==> src/rtl/train_route_sequencer.sv <==
// Train route sequencer: walks a route step by step, gating the motor on a debounced
// per-step sensor condition with a per-step timeout. Optional feature macro: ROUTE_LOOP_EN.
module train_route_sequencer #(
  parameter int unsigned TIMEOUT_CYCLES = 1000,
  parameter int unsigned DEBOUNCE       = 4
) (
  input  logic       Clk,
  input  logic       Rst_n,
  input  logic       Start,
  input  logic       Abort,
  input  logic [3:0] RouteLen,
  input  logic       SyncIn,
  output logic [4:0] Selector,
  output logic       SyncEnable,
  output logic       Motor,
  output logic       Busy,
  output logic       Done,
  output logic       Fault
);

  typedef enum logic [2:0] {
    IDLE    = 3'd0,
    ARM     = 3'd1,
    WAIT    = 3'd2,
    ADVANCE = 3'd3,
    DONE    = 3'd4,
    FAULT   = 3'd5
  } state_t;

  localparam logic [4:0]  DEB_L = 5'(DEBOUNCE);
  localparam logic [16:0] TMO_L = 17'(TIMEOUT_CYCLES);

  state_t      state_r;
  state_t      nextState_s;
  logic [3:0]  sel_r;
  logic [3:0]  selNext_s;
  logic [3:0]  routeLen_r;
  logic [3:0]  lenNext_s;
  logic [3:0]  debCnt_r;
  logic [3:0]  debNext_s;
  logic [15:0] timer_r;
  logic [15:0] timerNext_s;
  logic [4:0]  debInc_s;
  logic [16:0] timInc_s;
  logic        debHit_s;
  logic        tmoHit_s;
  logic        wrapDone_s;
  logic        syncEn_r;
  logic        syncEnNext_s;
  logic        motor_r;
  logic        motorNext_s;
  logic        busy_r;
  logic        busyNext_s;
  logic        done_r;
  logic        doneNext_s;
  logic        fault_r;
  logic        faultNext_s;

  // Next-state and step bookkeeping; Abort overrides every state.
  always_comb begin
    nextState_s = state_r;
    selNext_s   = sel_r;
    lenNext_s   = routeLen_r;
    wrapDone_s  = 1'b0;
    debInc_s    = {1'b0, debCnt_r} + 5'd1;
    timInc_s    = {1'b0, timer_r} + 17'd1;
    debHit_s    = SyncIn && (debInc_s == DEB_L);
    tmoHit_s    = (timInc_s == TMO_L);
    if (Abort) begin
      nextState_s = IDLE;
    end else begin
      case (state_r)
        IDLE: begin
          if (Start) begin
            nextState_s = ARM;
            selNext_s   = 4'd0;
            lenNext_s   = RouteLen;
          end else begin
            nextState_s = IDLE;
          end
        end
        ARM: begin
          nextState_s = WAIT;
        end
        WAIT: begin
          // a debounce completing on the expiry cycle still advances
          if (debHit_s) begin
            nextState_s = ADVANCE;
          end else if (tmoHit_s) begin
            nextState_s = FAULT;
          end else begin
            nextState_s = WAIT;
          end
        end
        ADVANCE: begin
          if (sel_r == routeLen_r) begin
`ifdef ROUTE_LOOP_EN
            nextState_s = ARM;
            selNext_s   = 4'd0;
            wrapDone_s  = 1'b1;
`else
            nextState_s = DONE;
`endif
          end else begin
            nextState_s = ARM;
            selNext_s   = sel_r + 4'd1;
          end
        end
        DONE: begin
          nextState_s = IDLE;
        end
        FAULT: begin
          if (Start) begin
            nextState_s = ARM;
            selNext_s   = 4'd0;
            lenNext_s   = RouteLen;
          end else begin
            nextState_s = FAULT;
          end
        end
        default: begin
          nextState_s = IDLE;
        end
      endcase
    end
  end

  // Output and counter values for the cycle following the coming edge.
  always_comb begin
    debNext_s    = 4'd0;
    timerNext_s  = 16'd0;
    syncEnNext_s = 1'b0;
    if ((state_r == WAIT) && (nextState_s == WAIT)) begin
      debNext_s   = SyncIn ? debInc_s[3:0] : 4'd0;
      timerNext_s = timInc_s[15:0];
    end else begin
      debNext_s   = 4'd0;
      timerNext_s = 16'd0;
    end
    case (nextState_s)
      ARM:     syncEnNext_s = 1'b1;
      WAIT:    syncEnNext_s = ~syncEn_r;
      default: syncEnNext_s = 1'b0;
    endcase
    motorNext_s = (nextState_s == ARM) || (nextState_s == WAIT) || (nextState_s == ADVANCE);
    busyNext_s  = motorNext_s || (nextState_s == DONE);
    doneNext_s  = (nextState_s == DONE) || wrapDone_s;
    faultNext_s = (nextState_s == FAULT);
  end

  // State, step index and latched route length.
  always_ff @(posedge Clk or negedge Rst_n) begin
    if (!Rst_n) begin
      state_r    <= IDLE;
      sel_r      <= 4'd0;
      routeLen_r <= 4'd0;
      debCnt_r   <= 4'd0;
      timer_r    <= 16'd0;
    end else begin
      state_r    <= nextState_s;
      sel_r      <= selNext_s;
      routeLen_r <= lenNext_s;
      debCnt_r   <= debNext_s;
      timer_r    <= timerNext_s;
    end
  end

  // Registered outputs.
  always_ff @(posedge Clk or negedge Rst_n) begin
    if (!Rst_n) begin
      syncEn_r <= 1'b0;
      motor_r  <= 1'b0;
      busy_r   <= 1'b0;
      done_r   <= 1'b0;
      fault_r  <= 1'b0;
    end else begin
      syncEn_r <= syncEnNext_s;
      motor_r  <= motorNext_s;
      busy_r   <= busyNext_s;
      done_r   <= doneNext_s;
      fault_r  <= faultNext_s;
    end
  end

  assign Selector   = {1'b0, sel_r};
  assign SyncEnable = syncEn_r;
  assign Motor      = motor_r;
  assign Busy       = busy_r;
  assign Done       = done_r;
  assign Fault      = fault_r;

endmodule

==> config.mk <==
export PLATFORM = asap7
export DESIGN_NAME = train_route_sequencer
export DESIGN_NICKNAME = d
export VERILOG_FILES = /design/src/rtl/train_route_sequencer.sv
export SDC_FILE = /design/constraint.sdc
export NUM_CORES = 1
export LEC_CHECK = 0
export BUFFER_PORTS_ARGS = -buffer_cell BUFx4_ASAP7_75t_R
export CORE_ASPECT_RATIO = 0.6
export CORE_MARGIN = 1.2
export CORE_UTILIZATION = 55
export CORNER = TC
export CTS_BUF_LIST = BUFx16f_ASAP7_75t_R
export CTS_CLUSTER_SIZE = 40
export DETAILED_ROUTE_END_ITERATION = 10
export GPL_TIMING_DRIVEN = 0
export PLACE_DENSITY = 0.83
export SLEW_MARGIN = 30
export SYNTH_ARGS = -nofsm -noshare
export SYNTH_HDL_FRONTEND = slang
export SYNTH_SLANG_ARGS = --single-unit
==> constraint.sdc <==
# times in ps, capacitances in fF
create_clock -name Clk -period 660 [get_ports Clk]
set_input_delay 132 -clock Clk [delete_from_list [all_inputs] [get_ports Clk]]
set_output_delay 132 -clock Clk [all_outputs]
set_load 5 [all_outputs]
==> flow_summary.yaml <==
outcome:
  outcome: "finished, final reports clean"
timing:
  final.period_utilization_pct: 61.63
  slew_violations: 0
  min_period_ps: 406.8
  finalSetupTns_ps: 0
  worst_slew_pin_slew_ps: 87.23
  rsz0062_at_grt: "no"
  fmax_mhz: 2458
  finalSetupViolations: 0
  slew_headroom_pct: 72.74
  fin_worst_skew_ps: 2.686
  finalHoldViolations: 0
clock_network:
  cts_buffers: 5
  cts_hold_buf: 0
  cts_sinks: 36
  h-tree-depth: 2
  postCtsSetupBuffers: 0
  worstSkewPairLatency_ps: 40
  cts_tree: "done"
  cts-resized-gates: 0
  cts_buffer_depth: 2
  cts.clk_slew.worst_paths_ps: 11
  clockRootBuffer: "BUFx16f"
placement:
  io_buffers: 17
  dpl.hpwl_um: 364.4
  routabilityCongestion: 0.5734
logic_synthesis:
  yosysTopAreaCell: "DFFASRHQNx1"
  synth-seq-area-share_pct: 46.82
  netlist_top_cells_area: "DFFASRHQNx1, AND3x1, XOR2x2"
  synth.distinct_cells: 33
  ys_ff_latch: 36
  synth.top_cell.area_share_pct: 46.82
  syn_inst: 198
  synth_warnings: 1
  syn_area_um2: 29.15
  syn_avg_cell_area_um2: 0.1472
power:
  total_power_mw: 0.1498
  p_leak_nw: 26.95
  peakVddDrop_uv: 2235
  powerDensity_nw_per_um2: 4244
floorplan:
  fp.dieH_um: 8.038
  die_area_um2: 94.82
  rows: 20
  io_pins: 19
  initial_core_util_pct: 57.77
  core_um2: 50.45
  die_w_um: 11.80
grt:
  grt_pass1_wl_um: 844
  grt_max_degree: 37
  overflow: 0
  grt_pass1_vias: 1833
  global_route.usage.total_pct: 6.874
worst_setup_path:
  crit_path_max_fanout: 10
  cp-end-kind: "flip-flop"
  crit_required_ps: 681
  slowest_stage: "DFFASRHQNx1"
  crit_path_cell_trace: "OR5x1 > BUFx6f > OR4x2 > OR3x1 > XNOR2x1 > AND4x2 > NOR2x2 > BUFx6f > AND4x2"
  setup.worst_path.start_class: "flip-flop"
  slowest_delay_ps: 80
  path_class: "flip-flop to flip-flop"
  crit_arrival_ps: 428
cells_and_area:
  n_antenna_cell: 0
  syn2layout_area_growth_pct: 21.11
  drive_above_1_share_pct: 28.40
  final_nets: 266
  final_cell_mix: "DFFASRHQNx1, TIEHIx1, INVx1, AND3x1, BUFx4"
drt:
  drtIter0Drc: 29
  wl_um: 492
  routedWlPerCell_um: 1.657
  vias: 1982
  drcViolationCount: 0
  first_pass_iters: 4
  antenna_left: 0
  viasPerCell: 6.673
worst_hold_path:
  hold_path_class: "flip-flop to flip-flop"
run:
  maxCapViolCount: 0
==> synthesized netlist by cell type <==
cell and n:
XNOR2x1 2, TIEHIx1 1, AND4x2 3, OR2x2 6, BUFx2 5, NOR2x2 1
AND4x1 2, INVx1 24, NAND3x1 1, NOR3x1 1, DFFASRHQNx1 36, OAI21x1 10
XOR2x2 10, OR3x1 16, OR5x1 1, OR4x2 1, AOI211x1 2, AO21x1 5
AND2x2 10, AOI221x1 1, OR4x1 2, OA211x2 1, AND5x1 3, AO32x1 1
OAI22x1 2, BUFx6f 3, OR2x4 1, TIELOx1 1, AND3x1 20, NOR2x1 4
NAND2x1 14, XNOR2x2 1, OA21x2 7
==> final timing paths <==
kind	start	to	slack (ps)	depth (start not counted)
worst min-delay path	routeLen_r[1]$_DFFE_PN0P_	routeLen_r[1]$_DFFE_PN0P_	73	2
worst min register to register	routeLen_r[1]$_DFFE_PN0P_	routeLen_r[1]$_DFFE_PN0P_	73	2
max in group asynchronous	Rst_n	timer_r[1]$_DFF_PN0_	528	1
min in group asynchronous	Rst_n	Motor$_DFF_PN0_	109	1
worst max-delay path	timer_r[0]$_DFF_PN0_	debCnt_r[2]$_DFF_PN0_	253	9
worst max register to register	timer_r[0]$_DFF_PN0_	debCnt_r[2]$_DFF_PN0_	253	9
==> report_power, final <==
| part | internal, mW | switching (mW) |
|---|---|---|
| Clock | 0.0529 | 0.0262 |
| Combinational | 0.0114 | 0.0126 |
| Sequential | 0.0438 | 0.00280 |
==> routing by layer <==
metal / share of wire [%] / vias up / wire, um / GRT usage [%]
M2: 40 / 1088 / 196 / 17.65
M7: 0 / - / 0 / 0
M6: 0 / 0 / 0 / 0
M3: 45 / 139 / 220 / 11.83
M1: - / 741 / - / -
M4: 12 / 14 / 60 / 2.169
M5: 2.8 / 0 / 14 / 2.476
==> logic make-up after synthesis <==
logic type,after synthesis,share of synthesized area [%]
xor+xnor,13,7.254
buf+inv,32,6.353
other cells,2,0.3002
flops,36,46.82
simple gates,86,27.61
compound gates,29,11.66
==> area by class of cell <==
| type | instances | area [um2] |
|---|---|---|
| Fill cell | 252 | 15.15 |
| Sequential cell | 36 | 13.65 |
| Multi-Input combinational cell | 128 | 13.56 |
| Timing Repair Buffer | 17 | 1.735 |
| Tie cell | 37 | 1.618 |
| Clock buffer | 5 | 1.604 |
| Tap cell | 40 | 1.166 |
| Inverter | 24 | 1.050 |
| Buffer | 8 | 0.8019 |
| Clock inverter | 2 | 0.1166 |
==> critical path: cells and delay by family (launching register included) <==
kind / cells / cell delay (ps)
buffers and inverters: 2 / 46
DFF: 1 / 80
and+or+nand+nor: 6 / 227
xor gates and xnor gates: 1 / 29
==> registers in the layout, summed over array words and instances, names as in the netlist <==
name and count:
debCnt_r 4, routeLen_r 4, SyncEnable 1, state_r 3, Busy 1, sel_r 4
timer_r 16, Done 1, Fault 1, Motor 1
==> stage by stage <==
step           std cells  utilization [%]  instance area, um2  worst slack [ps]  hold slack, ps
3_5_place_dp         290            66.56               33.58             256.8           72.82
6_report             297            69.97               35.30             253.2           72.56
2_1_floorplan        233                -               30.68             275.5           68.35
3_3_place_gp         290            66.56               33.58             259.1           72.54
5_1_grt              297            69.97               35.30             245.1           75.52
4_1_cts              297            69.97               35.30             255.6           72.78
No activity file was read; power rests on OpenSTA's default activity.
